This design was run with modified .lib files in place of the original ASAP7 PDK's. Gate delays, capacitances and power were changed (see the excerpt below), so these are not the results of the original ASAP7. The PDK's .lef, .gds and wire RC files are unchanged.

## src/rtl/pipe_bram_ctrl.sv

```systemverilog
// pipe_bram_ctrl
// Run-time sequencer for a BRAM-backed fixed-delay stream line. Drives the
// write/read ports of an external simple-dual-port BRAM (1-cycle read
// latency) so one physical buffer gives any delay D in 2..DEPTH, and tracks
// sample validity with a private tag array so only current-run samples
// emerge on vout.
//
// Ports:
//   clk, rstn          clock, asynchronous active-low reset
//   start, cfg_delay   begin a run with delay D (honoured in IDLE only)
//   flush              end the run and drain in-flight samples
//   vin                input sample valid this cycle
//   bram_we/bram_waddr BRAM write port control
//   bram_re/bram_raddr BRAM read port control
//   vout               valid aligned with BRAM read data
//   busy, warmed, done status: not idle, in RUN, last DRAIN cycle
//   err_cfg            sticky illegal-delay flag, cleared by a legal start
//
// state | meaning
// ------+-----------------------------------------------------------
// IDLE  | no run; ports quiet, write address parked at 0
// FILL  | first D cycles of a run; buffer warming, warmed low
// RUN   | steady state, D-cycle delay line, until flush
// DRAIN | D cycles with writes off so in-flight samples emerge

module pipe_bram_ctrl #(
    parameter int ADDR_W = 4
) (
    input  logic              clk,
    input  logic              rstn,
    input  logic              start,
    input  logic [ADDR_W:0]   cfg_delay,
    input  logic              flush,
    input  logic              vin,
    output logic              bram_we,
    output logic [ADDR_W-1:0] bram_waddr,
    output logic              bram_re,
    output logic [ADDR_W-1:0] bram_raddr,
    output logic              vout,
    output logic              busy,
    output logic              warmed,
    output logic              done,
    output logic              err_cfg
);

    localparam int DEPTH = 1 << ADDR_W;
    localparam logic [ADDR_W:0] DEPTH_V = {1'b1, {ADDR_W{1'b0}}};
    localparam logic [ADDR_W:0] MIN_D   = (ADDR_W+1)'(2);

    typedef enum logic [1:0] {IDLE, FILL, RUN, DRAIN} state_t;

    state_t              state, state_nxt;
    logic [ADDR_W-1:0]   wr_addr;
    logic [ADDR_W-1:0]   wr_inc;
    logic [ADDR_W:0]     d_reg;
    logic [ADDR_W:0]     d_last;
    logic [ADDR_W:0]     act_cnt;
    logic [ADDR_W:0]     drain_cnt;
    logic [DEPTH-1:0]    tag;
    logic                active;
    logic                gate;
    logic                cfg_ok;
    logic                vout_r;
    logic                err_r;

    assign active = (state != IDLE);
    assign d_last = d_reg - 1'b1;
    assign cfg_ok = (cfg_delay >= MIN_D) && (cfg_delay <= DEPTH_V);
    // Next write address, which is also the read address: the slot written
    // D-1 cycles ago, whose BRAM data appears one cycle later, D after write.
    assign wr_inc = ({1'b0, wr_addr} == d_last) ? '0 : wr_addr + 1'b1;
    // act_cnt saturates at D-1; until then the addressed slots have not been
    // written in this run, so their tags are stale and must be masked.
    assign gate   = (act_cnt == d_last);

    always_ff @(posedge clk or negedge rstn) begin
        if (!rstn) begin
            state <= IDLE;
        end else begin
            state <= state_nxt;
        end
    end

    always_comb begin
        state_nxt  = state;
        bram_we    = 1'b0;
        bram_re    = 1'b0;
        bram_raddr = '0;
        case (state)
            IDLE: begin
                if (start && cfg_ok) state_nxt = FILL;
            end
            FILL: begin
                bram_we = vin;
                if (flush)                  state_nxt = DRAIN;
                else if (act_cnt == d_last) state_nxt = RUN;
            end
            RUN: begin
                bram_we = vin;
                if (flush) state_nxt = DRAIN;
            end
            DRAIN: begin
                if (drain_cnt == '0) state_nxt = IDLE;
            end
            default: state_nxt = IDLE;
        endcase
        if (active) begin
            bram_re    = 1'b1;
            bram_raddr = wr_inc;
        end
    end

    always_ff @(posedge clk or negedge rstn) begin
        if (!rstn) begin
            wr_addr   <= '0;
            d_reg     <= MIN_D;
            act_cnt   <= '0;
            drain_cnt <= '0;
            tag       <= '0;
            vout_r    <= 1'b0;
            err_r     <= 1'b0;
        end else begin
            if (state == IDLE) begin
                wr_addr <= '0;
                act_cnt <= '0;
                if (start) begin
                    if (cfg_ok) begin
                        d_reg <= cfg_delay;
                        err_r <= 1'b0;
                    end else begin
                        err_r <= 1'b1;
                    end
                end
            end else begin
                wr_addr      <= (state_nxt == IDLE) ? '0 : wr_inc;
                tag[wr_addr] <= vin & (state != DRAIN);
                if (!gate) act_cnt <= act_cnt + 1'b1;
            end

            if (state != DRAIN && state_nxt == DRAIN) begin
                drain_cnt <= d_last;
            end else if (state == DRAIN) begin
                drain_cnt <= drain_cnt - 1'b1;
            end

            vout_r <= active & gate & tag[wr_inc];
        end
    end

    assign bram_waddr = wr_addr;
    assign vout       = vout_r;
    assign busy       = active;
    assign warmed     = (state == RUN);
    assign done       = (state == DRAIN) && (drain_cnt == '0);
    assign err_cfg    = err_r;

endmodule

```

## config.mk

```make
export PLATFORM = asap7
export DESIGN_NAME = pipe_bram_ctrl
export DESIGN_NICKNAME = d
export VERILOG_FILES = /design/src/rtl/pipe_bram_ctrl.sv
export SDC_FILE = /design/constraint.sdc
export NUM_CORES = 1
export LEC_CHECK = 0
export ABC_AREA = 1
export BC_NLDM_LIB_FILES = /design/modified/asap7sc7p5t_AO_RVT_FF_nldm_211120.lib /design/modified/asap7sc7p5t_INVBUF_RVT_FF_nldm_220122.lib /design/modified/asap7sc7p5t_OA_RVT_FF_nldm_211120.lib /design/modified/asap7sc7p5t_SIMPLE_RVT_FF_nldm_211120.lib /design/modified/asap7sc7p5t_SEQ_RVT_FF_nldm_220123.lib
export BUFFER_PORTS_ARGS = -buffer_cell BUFx2_ASAP7_75t_R
export CAP_MARGIN = 20
export CORE_MARGIN = 1.5
export CORE_UTILIZATION = 55
export CORNER = BC
export DETAILED_ROUTE_END_ITERATION = 10
export GPL_TIMING_DRIVEN = 0
export PLACE_DENSITY = 0.73
export SETUP_SLACK_MARGIN = 10.0
export SYNTH_ARGS = -nofsm -noshare
export SYNTH_HDL_FRONTEND = slang
export SYNTH_SLANG_ARGS = --single-unit
export TNS_END_PERCENT = 5
```

## constraint.sdc

```tcl
# times in ps, capacitances in fF
create_clock -name clk -period 1590 [get_ports clk]
set_clock_uncertainty 15 [all_clocks]
set_input_delay 159 -clock clk [delete_from_list [all_inputs] [get_ports clk]]
set_output_delay 159 -clock clk [all_outputs]
set_load 5 [all_outputs]
```

## asap7_excerpts/config.mk

```make
# Excerpt of asap7/config.mk
# A value set with ?= is a default, which the design's own settings replace.
export DONT_USE_CELLS          = *x1p*_ASAP7* *xp*_ASAP7*
export DONT_USE_CELLS          += SDF* ICG*
export IO_PLACER_H             ?= M4
export IO_PLACER_V             ?= M5
export MIN_ROUTING_LAYER       ?= M2
export MIN_CLK_ROUTING_LAYER   ?= M4
export MAX_ROUTING_LAYER       ?= M7
```

## asap7_excerpts/tech.lef

```lef
# Excerpt of asap7/lef/asap7_tech_1x_201209.lef
LAYER M1
  TYPE ROUTING ;
  DIRECTION VERTICAL ;
  PITCH 0.036 ;
  WIDTH 0.018 ;
END M1
LAYER M2
  TYPE ROUTING ;
  DIRECTION HORIZONTAL ;
  WIDTH 0.018 ;
  PITCH 0.045 0.036 ;
END M2
LAYER M3
  TYPE ROUTING ;
  DIRECTION VERTICAL ;
  PITCH 0.036 ;
  WIDTH 0.018 ;
END M3
LAYER M4
  TYPE ROUTING ;
  DIRECTION HORIZONTAL ;
  PITCH 0.048 ;
  WIDTH 0.024 ;
END M4
LAYER M5
  TYPE ROUTING ;
  DIRECTION VERTICAL ;
  PITCH 0.048 ;
  WIDTH 0.024 ;
END M5
LAYER M6
  TYPE ROUTING ;
  DIRECTION HORIZONTAL ;
  PITCH 0.064 ;
  WIDTH 0.032 ;
END M6
LAYER M7
  TYPE ROUTING ;
  DIRECTION VERTICAL ;
  PITCH 0.064 ;
  WIDTH 0.032 ;
  TYPE ROUTING ;
  DIRECTION VERTICAL ;
END M7
# Excerpt of asap7/lef/asap7sc7p5t_28_R_1x_220121a.lef
SITE asap7sc7p5t
  CLASS CORE ;
  SIZE 0.054 BY 0.270 ;
END asap7sc7p5t
```

## asap7_excerpts/setRC.tcl

```tcl
# Excerpt of asap7/setRC.tcl
# Resistance in kohm and capacitance in fF, per um of wire. Final timing uses extracted values instead.
set_layer_rc -layer M2 -resistance 4.62311E-02 -capacitance 1.84542E-01
set_layer_rc -layer M3 -resistance 3.63251E-02 -capacitance 1.53955E-01
set_layer_rc -layer M4 -resistance 2.03083E-02 -capacitance 1.89434E-01
set_layer_rc -layer M5 -resistance 1.93005E-02 -capacitance 1.71593E-01
set_layer_rc -layer M6 -resistance 1.18619E-02 -capacitance 1.76146E-01
set_layer_rc -layer M7 -resistance 1.25311E-02 -capacitance 1.47030E-01
set_wire_rc -signal -resistance 3.23151E-02 -capacitance 1.73323E-01
set_wire_rc -clock -resistance 5.13971E-02 -capacitance 1.44549E-01
```

## asap7_excerpts/modified/cells.lib

```liberty
/* modified .lib (not the original values) */
/* An excerpt, not the whole library; the values are the modified ones that the flow read. It holds,
   for a selection of cell families, the type with the most instances after synthesis. Some cells of
   the worst setup path after synthesis are included. Delay tables are given for some arcs of that
   path, cut to the rows and columns near its slews and loads. Further tables are examples, with
   their first few index points only. Units and nominal conditions, the same in each file, are given
   once. Everything else is left out. */
/* /design/modified/asap7sc7p5t_AO_RVT_FF_nldm_211120.lib (modified) */
library (asap7sc7p5t_AO_RVT_FF_nldm_211120) {
  delay_model : table_lookup;
  capacitive_load_unit (1,ff);
  leakage_power_unit : "1pW";
  time_unit : "1ps";
  voltage_unit : "1V";
  nom_voltage : 0.77;
  lu_table_template (delay_template_7x7_x1) {
    variable_1 : input_net_transition;
    variable_2 : total_output_net_capacitance;
  }
  cell (AO21x1_ASAP7_75t_R) {
    area : 0.08748;
    leakage_power () {
      value : 71.3531;
    }
    pin (Y) {
      direction : output;
      function : "(A1 * A2) + (B)";
      timing () {
        related_pin : "A1";
        timing_sense : positive_unate;
        timing_type : combinational;
        cell_rise (delay_template_7x7_x1) {
          index_1 ("5, 10");
          index_2 ("0.72, 1.44");
          values ( \
            "23.2574, 27.5479", \
            "24.9134, 29.2109" \
          );
        }
      }
    }
    pin (A1) {
      direction : input;
      capacitance : 0.868011;
    }
    pin (A2) {
      direction : input;
      capacitance : 0.887842;
    }
    pin (B) {
      direction : input;
      capacitance : 0.888248;
    }
  }
}
/* /design/modified/asap7sc7p5t_INVBUF_RVT_FF_nldm_220122.lib (modified) */
library (asap7sc7p5t_INVBUF_RVT_FF_nldm_211120) {
  lu_table_template (delay_template_7x7_x1) {
    variable_1 : input_net_transition;
    variable_2 : total_output_net_capacitance;
  }
  cell (BUFx2_ASAP7_75t_R) {
    area : 0.0729;
    leakage_power () {
      value : 80.8901;
    }
    pin (Y) {
      direction : output;
      function : "A";
      timing () {
        related_pin : "A";
        timing_sense : positive_unate;
        timing_type : combinational;
        cell_rise (delay_template_7x7_x1) {
          index_1 ("5, 10, 20");
          index_2 ("1.44, 2.88");
          values ( \
            "17.8379, 21.0527", \
            "19.9812, 23.1878", \
            "23.7797, 26.9663" \
          );
        }
      }
    }
    pin (A) {
      direction : input;
      capacitance : 0.55396;
    }
  }
  cell (INVx1_ASAP7_75t_R) {
    area : 0.04374;
    leakage_power () {
      value : 24.7883;
    }
    pin (Y) {
      direction : output;
      function : "!A";
      timing () {
        related_pin : "A";
        timing_sense : negative_unate;
        timing_type : combinational;
        cell_fall (delay_template_7x7_x1) {
          index_1 ("10, 20, 40, 80");
          index_2 ("2.88, 5.76");
          values ( \
            "18.1915, 28.7594", \
            "22.9742, 33.9987", \
            "29.9109, 43.5998", \
            "38.4336, 57.003" \
          );
        }
      }
    }
    pin (A) {
      direction : input;
      capacitance : 0.738413;
    }
  }
}
/* /design/modified/asap7sc7p5t_OA_RVT_FF_nldm_211120.lib (modified) */
library (asap7sc7p5t_OA_RVT_FF_nldm_211120) {
  lu_table_template (delay_template_7x7_x1) {
    variable_1 : input_net_transition;
    variable_2 : total_output_net_capacitance;
  }
  cell (OAI21x1_ASAP7_75t_R) {
    area : 0.11664;
    leakage_power () {
      value : 54.029;
    }
    pin (Y) {
      direction : output;
      function : "(!A1 * !A2) + (!B)";
      timing () {
        related_pin : "A1";
        timing_sense : negative_unate;
        timing_type : combinational;
        cell_rise (delay_template_7x7_x1) {
          index_1 ("5, 10");
          index_2 ("0.72, 1.44");
          values ( \
            "15.0195, 18.7939", \
            "17.9852, 21.7003" \
          );
        }
      }
    }
    pin (A1) {
      direction : input;
      capacitance : 1.2516;
    }
    pin (A2) {
      direction : input;
      capacitance : 1.08971;
    }
    pin (B) {
      direction : input;
      capacitance : 1.39268;
    }
  }
}
/* /design/modified/asap7sc7p5t_SIMPLE_RVT_FF_nldm_211120.lib (modified) */
library (asap7sc7p5t_SIMPLE_RVT_FF_nldm_250407) {
  lu_table_template (delay_template_7x7) {
    variable_1 : input_net_transition;
    variable_2 : total_output_net_capacitance;
  }
  power_lut_template (power_template_7x7) {
    variable_1 : input_transition_time;
    variable_2 : total_output_net_capacitance;
  }
  cell (AND3x1_ASAP7_75t_R) {
    area : 0.08748;
    cell_leakage_power : 67.0616;
    leakage_power () {
      value : 67.0616;
    }
    pin (Y) {
      direction : output;
      function : "(A * B * C)";
    }
    pin (A) {
      direction : input;
      capacitance : 0.797053;
    }
    pin (B) {
      direction : input;
      capacitance : 0.747185;
    }
    pin (C) {
      direction : input;
      capacitance : 0.787409;
    }
  }
  cell (AND3x4_ASAP7_75t_R) {
    area : 0.20412;
    pin (Y) {
      direction : output;
      function : "(A * B * C)";
      timing () {
        related_pin : "A";
        timing_sense : positive_unate;
        timing_type : combinational;
        cell_rise (delay_template_7x7) {
          index_1 ("40, 80");
          index_2 ("2.88, 5.76");
          values ( \
            "50.5777, 56.1909", \
            "60.501, 66.098" \
          );
        }
      }
    }
    pin (A) {
      direction : input;
      capacitance : 1.32402;
    }
    pin (B) {
      direction : input;
      capacitance : 1.26967;
    }
    pin (C) {
      direction : input;
      capacitance : 1.31295;
    }
  }
  cell (NAND2x1_ASAP7_75t_R) {
    area : 0.08748;
    cell_leakage_power : 61.3392;
    leakage_power () {
      value : 61.3392;
    }
    pin (Y) {
      direction : output;
      function : "(!A) + (!B)";
      internal_power () {
        related_pin : "B";
        rise_power (power_template_7x7) {
          index_1 ("5, 10");
          index_2 ("0.72, 1.44, 2.88");
          values ( \
            "0.378128, 0.413417, 0.445704", \
            "0.344875, 0.375492, 0.411102" \
          );
        }
      }
    }
    pin (A) {
      direction : input;
      capacitance : 1.13293;
    }
    pin (B) {
      direction : input;
      capacitance : 1.13458;
    }
  }
  cell (NAND2x2_ASAP7_75t_R) {
    area : 0.1458;
    pin (Y) {
      direction : output;
      function : "(!A) + (!B)";
      timing () {
        related_pin : "A";
        timing_sense : negative_unate;
        timing_type : combinational;
        cell_rise (delay_template_7x7) {
          index_1 ("80, 160");
          index_2 ("1.44, 2.88, 5.76");
          values ( \
            "36.4194, 43.0107, 54.4301", \
            "51.4002, 60.147, 75.1591" \
          );
        }
      }
    }
    pin (A) {
      direction : input;
      capacitance : 2.20404;
    }
    pin (B) {
      direction : input;
      capacitance : 2.33285;
    }
  }
  cell (NAND3x1_ASAP7_75t_R) {
    area : 0.16038;
    pin (Y) {
      direction : output;
      function : "(!A) + (!B) + (!C)";
      timing () {
        related_pin : "A";
        timing_sense : negative_unate;
        timing_type : combinational;
        cell_rise (delay_template_7x7) {
          index_1 ("10, 20, 40");
          index_2 ("2.88, 5.76, 11.52");
          values ( \
            "24.1659, 36.9145, 61.7678", \
            "29.4991, 42.2807, 67.2229", \
            "38.6854, 53.311, 78.36" \
          );
        }
      }
    }
    pin (A) {
      direction : input;
      capacitance : 1.49171;
    }
    pin (B) {
      direction : input;
      capacitance : 1.45106;
    }
    pin (C) {
      direction : input;
      capacitance : 1.40008;
    }
  }
  cell (NOR2x1_ASAP7_75t_R) {
    area : 0.08748;
    cell_leakage_power : 22.9365;
    leakage_power () {
      value : 22.9365;
    }
    pin (Y) {
      direction : output;
      function : "(!A * !B)";
      timing () {
        related_pin : "B";
        timing_sense : negative_unate;
        timing_type : combinational;
        cell_fall (delay_template_7x7) {
          index_1 ("10, 20");
          index_2 ("1.44, 2.88, 5.76");
          values ( \
            "15.0601, 20.8815, 32.1706", \
            "18.968, 25.9131, 37.3688" \
          );
        }
      }
      internal_power () {
        related_pin : "B";
        rise_power (power_template_7x7) {
          index_1 ("5, 10");
          index_2 ("0.72, 1.44");
          values ( \
            "0.845027, 0.864555", \
            "0.823314, 0.839509" \
          );
        }
      }
    }
    pin (A) {
      direction : input;
      capacitance : 1.27464;
    }
    pin (B) {
      direction : input;
      capacitance : 1.2919;
    }
  }
  cell (OR2x2_ASAP7_75t_R) {
    area : 0.08748;
    cell_leakage_power : 61.9434;
    leakage_power () {
      value : 61.9434;
    }
    pin (Y) {
      direction : output;
      function : "(A) + (B)";
      timing () {
        related_pin : "A";
        timing_sense : positive_unate;
        timing_type : combinational;
        cell_rise (delay_template_7x7) {
          index_1 ("5, 10");
          index_2 ("1.44, 2.88");
          values ( \
            "24.9965, 29.1182", \
            "27.7277, 31.8388" \
          );
        }
      }
    }
    pin (A) {
      direction : input;
      capacitance : 0.769319;
    }
    pin (B) {
      direction : input;
      capacitance : 0.766536;
    }
  }
  cell (TIEHIx1_ASAP7_75t_R) {
    area : 0.04374;
    cell_leakage_power : 0.743768;
    leakage_power () {
      value : 0.743768;
    }
    pin (H) {
      direction : output;
      function : "1";
    }
  }
  cell (XOR2x2_ASAP7_75t_R) {
    area : 0.16038;
    cell_leakage_power : 127.753;
    leakage_power () {
      value : 127.753;
    }
    pin (Y) {
      direction : output;
      function : "(A * !B) + (!A * B)";
      timing () {
        related_pin : "A";
        timing_sense : non_unate;
        timing_type : combinational;
        cell_rise (delay_template_7x7) {
          index_1 ("20, 40, 80");
          index_2 ("1.44, 2.88, 5.76");
          values ( \
            "44.6386, 48.9044, 56.1515", \
            "50.8495, 55.0816, 62.3101", \
            "59.9596, 64.2032, 71.4326" \
          );
        }
      }
    }
    pin (A) {
      direction : input;
      capacitance : 1.08545;
    }
    pin (B) {
      direction : input;
      capacitance : 1.1791;
    }
  }
}
/* /design/modified/asap7sc7p5t_SEQ_RVT_FF_nldm_220123.lib (modified) */
library (asap7sc7p5t_SEQ_RVT_FF_nldm_220123) {
  lu_table_template (delay_template_7x7) {
    variable_1 : input_net_transition;
    variable_2 : total_output_net_capacitance;
  }
  power_lut_template (passive_power_template_7x1) {
    variable_1 : input_transition_time;
  }
  cell (DFFASRHQNx1_ASAP7_75t_R) {
    area : 0.37908;
    leakage_power () {
      value : 106.776;
    }
    pin (QN) {
      direction : output;
      function : "IQN";
      timing () {
        related_pin : "CLK";
        timing_sense : non_unate;
        timing_type : rising_edge;
        cell_fall (delay_template_7x7) {
          index_1 ("5, 10, 20");
          index_2 ("2.88, 5.76, 11.52");
          values ( \
            "75.7457, 91.3516, 116.52", \
            "78.2371, 93.8383, 119.005", \
            "82.7805, 98.3826, 123.545" \
          );
        }
      }
    }
    pin (CLK) {
      direction : input;
      capacitance : 0.472963;
      internal_power () {
        when : "(!D * !RESETN * !SETN * !QN)";
        rise_power (passive_power_template_7x1) {
          index_1 ("5, 10, 20");
          values ( \
            "0.47499, 0.468117, 0.46146" \
          );
        }
      }
    }
    pin (D) {
      direction : input;
      capacitance : 0.586023;
    }
    pin (RESETN) {
      direction : input;
      capacitance : 0.754734;
    }
    pin (SETN) {
      direction : input;
      capacitance : 1.09459;
    }
    ff (IQN,IQNN) {
      clear : "!SETN";
      clocked_on : "CLK";
      next_state : "!D";
      preset : "!RESETN";
    }
  }
}
```

# results with the modified .lib
**The excerpt's cells in the synthesized netlist**

Instances and area:

| cell type | count | area (µm²) |
|---|---|---|
| INVx1 | 48 | 2.100 |
| NAND2x1 | 43 | 3.762 |
| DFFASRHQNx1 | 39 | 14.784 |
| NAND3x1 | 32 | 5.132 |
| NOR2x1 | 30 | 2.624 |
| AND3x1 | 27 | 2.362 |
| AO21x1 | 16 | 1.400 |
| OAI21x1 | 13 | 1.516 |
| XOR2x2 | 12 | 1.925 |
| BUFx2 | 9 | 0.656 |
| NAND2x2 | 5 | 0.729 |
| OR2x2 | 2 | 0.175 |
| AND3x4 | 1 | 0.204 |
| TIEHIx1 | 1 | 0.044 |
| other types (17) | 38 | 4.578 |
| total | 316 | 41.990 |

**Worst setup path after synthesis, arc by arc**

No wires, ideal clock.

- Kind: register to output
- Launch clock arrival: 0.0 ps

Arc by arc:

| cell type | pins | edges | input slew (ps) | fanout | output load (fF) | cell delay (ps) |
|---|---|---|---|---|---|---|
| DFFASRHQNx1 | CLK -> QN | rise -> fall | 0.0 | 4 | 8.11 | 99.1 |
| NAND2x2 | A -> Y | fall -> rise | 83.0 | 2 | 2.29 | 40.9 |
| XOR2x2 | A -> Y | rise -> rise | 43.6 | 3 | 4.11 | 59.0 |
| XOR2x2 | A -> Y | rise -> rise | 27.9 | 2 | 2.03 | 48.8 |
| NOR2x1 | B -> Y | rise -> fall | 18.0 | 1 | 1.49 | 18.4 |
| NAND3x1 | A -> Y | fall -> rise | 25.7 | 3 | 4.20 | 38.2 |
| AND3x4 | A -> Y | rise -> rise | 67.2 | 3 | 3.54 | 58.6 |
| INVx1 | A -> Y | rise -> fall | 23.7 | 3 | 3.99 | 28.7 |
| NOR2x1 | B -> Y | fall -> rise | 38.4 | 2 | 5.70 | 48.8 |

- Arrival: 440.6 ps
- Data required time: 1416.0 ps
- Path slack: 975.4 ps

# results with the modified .lib
==> results.json <==
{
  "die-height_um": 11.74,
  "track_usage": 0.06688,
  "place.detailed.hpwl_um": 571.2,
  "detailroute.wirelength.m4_um": 58,
  "tritoncts_clock_tree": "built",
  "first_pass_drt_iterations": 3,
  "totalWireLength_um": 714,
  "period_share": 0.4557,
  "finalHoldViolations": 0,
  "path_delay_family": "simple AND/OR/NAND/NOR gates",
  "first_pass_grt_wire_length_mm": 1.195,
  "via_total_after_detailed_routing": 2743,
  "fmax_ghz": 1.380,
  "static-leakage-power_nw": 20.70,
  "pwr_per_cell_area_nw_per_um2": 8520,
  "die_area_um2": 137.8,
  "core_area_um2": 72.77,
  "setup_total_negative_slack_ps": 0,
  "run_status": "finished clean",
  "cts.sinks": 39,
  "design.final.nets": 395,
  "cts_resized": 0,
  "drc_errors": 0,
  "largest_register_ffs": 16,
  "most_used_standard_cells_in_the_synthesized_netlist": "INVx1 (48), NAND2x1 (43), DFFASRHQNx1 (39)",
  "post_synth_num_cell_types": 31,
  "ys_top_cells_by_area": "DFFASRHQNx1 (35%), NAND3x1 (12%), NAND2x1 (9.0%), NOR2x1 (6.3%), AND3x1 (5.6%)",
  "routability_congestion_estimate": 0.5420,
  "ctsHoldBuffers": 0,
  "setup_viol_count_final": 0,
  "r2r_slack_ps": 998,
  "synth_cells": 316,
  "die-width_um": 11.74,
  "synth_area_per_cell_um2": 0.1329,
  "regMostFlops": "tag",
  "synth_top_cell_by_area": "DFFASRHQNx1",
  "crit_buf_inv": 2,
  "worst-setup-path-type": "reg2out",
  "synthesis.yosys.warnings": 1,
  "grt_start_max_net_pins": 40,
  "port_buffer_count": 24,
  "first_iter_violations": 41,
  "worst_vdd_ir_uv": 2003,
  "syn2layout_area_growth_pct": 14.90,
  "clkSlewWorstSetupHoldPaths_ps": 38,
  "cts-buffers-inserted": 5,
  "htree_levels": 2,
  "timing.critical_path.cells": "NAND2x2, XOR2x2, XOR2x2, NOR2x1, NAND3x1, AND3x4, INVx1, NOR2x1, BUFx2",
  "worst-path-max-fanout": 4,
  "final_cell_area_um2": 48.25,
  "finalHoldWorstSlack_ps": 51.75,
  "timing.critical_path.to_type": "primary output",
  "initial_standard_cell_utilization_of_the_core": 0.5770,
  "worst_ep_arrival_time_ps": 551,
  "wl_per_cell_um": 1.594,
  "start_kind": "flop",
  "max-slew-margin-rel": 0.4781,
  "grt_setup_unrepaired": "false",
  "max_cap_viol_count": 0,
  "m3_wirelength_um": 382,
  "root_buffer": "BUFx2",
  "dpl_cell_area_um2": 47.21,
  "clock_path_buffers": 2,
  "fraction_of_registers_with_async_set_or_reset_after_synthesis": 1.000,
  "ioPinCount": 25,
  "routedLengthm2_um": 258,
  "yosys.area.top_type_share": 0.3521,
  "detail_route.vias_per_cell": 6.123,
  "timing.critical_path.slowest_cell_delay_ps": 115,
  "insertedDiodeCount": 0,
  "overflow": 0,
  "slowest_stage": "DFFASRHQNx1",
  "synthesis.area_um2": 41.99,
  "finalWorstPathRequiredPeriod_ps": 724.6,
  "dominantRegCellSynth": "DFFASRHQNx1",
  "synth_seq_cells": 39,
  "first_global_vias": 2661,
  "post-synth-top-count-cell": "INVx1",
  "worstMarginPinSlew_ps": 167.0,
  "hold_path.class": "reg2reg",
  "seq_area_frac_synth": 0.3521,
  "route.antenna.remaining_nets": 0,
  "final_layout_size_suffix_gt1_frac": 0.2306,
  "placementRows": 31,
  "cp_data_required_time_ps": 1416,
  "slew_violations": 0,
  "post-cts-setup-buffer-count": 0,
  "skew_pair_late_insertion_delay_ps": 56
}
[report_power, final]
part / switching (W) / total, W / internal [W]
logic: 0.000147 / 0.000280 / 0.000133
registers: 0.0000165 / 0.0000989 / 0.0000824
clock network: 0.0000124 / 0.0000319 / 0.0000195
[worst paths after layout]
check                                            to                  from  cells past startpoint
max in group asynchronous      d_reg[1]$_DFFE_PN1P_                  rstn                      1
setup / recovery                      bram_raddr[2]  d_reg[1]$_DFFE_PN1P_                      9
setup reg to reg           drain_cnt[2]$_DFFE_PN0P_  d_reg[1]$_DFFE_PN1P_                     11
min in group asynchronous  drain_cnt[2]$_DFFE_PN0P_                  rstn                      1
hold reg to reg                 tag[11]$_DFFE_PN0P_   tag[11]$_DFFE_PN0P_                      1
hold / removal                  tag[11]$_DFFE_PN0P_   tag[11]$_DFFE_PN0P_                      1
[cells in the final DEF, fill, tap and decap left out, drive strengths merged, types with 4 or more instances in the layout]
| cell | synthesis | layout |
|---|---|---|
| NOR2 | 32 | 32 |
| TIEHI | 1 | 39 |
| AND2 | 11 | 11 |
| NAND2 | 48 | 48 |
| XOR2 | 14 | 14 |
| DFFASRHQN | 39 | 39 |
| OAI21 | 13 | 13 |
| AND3 | 28 | 28 |
| OA21 | 4 | 4 |
| INV | 52 | 52 |
| AO21 | 16 | 16 |
| NAND3 | 34 | 34 |
| BUF | 12 | 44 |
[routing by layer]
layer,global-route usage,up-vias,part of all wire
M4,0.02354,14,0.081
M3,0.1499,115,0.54
M6,0,0,0
M1,-,1086,-
M2,0.1346,1528,0.36
M5,0.01439,0,0.020
M7,0,-,0
[cells by family after synthesis]
logic type | Yosys count | share of synthesized area
xor gates and xnor gates | 16 | 0.06181
other | 1 | 0.001042
DFF | 39 | 0.3521
AOI/OAI and AO/OA | 38 | 0.09340
buffers and inverters | 64 | 0.08229
and+or+nand+nor | 158 | 0.4094
[per-stage QoR]
step | utilization | total power (W) | worst slack (ps) | std cells
finish | 0.6630 | 0.0004111 | 865.4 | 448
floorplan | - | 0.0003526 | 975.4 | 354
detailed placement | 0.6488 | 0.0003814 | 938.9 | 440
CTS | 0.6630 | 0.0004125 | 866.1 | 448
global route | 0.6630 | 0.0004241 | 848.4 | 448
global placement | 0.6488 | 0.0003791 | 940.1 | 440
[layout make-up]
cell class                 count  area, um^2
buffer                        12       1.094
clock buffer                   8       1.035
fill                         423       24.52
inverter                      52       2.362
multi-input combinational    212       23.71
sequential                    39       14.78
tap                           62       1.808
tie                           39       1.706
timing repair buffer          24       1.750
Power figures use the tool's default switching activity.
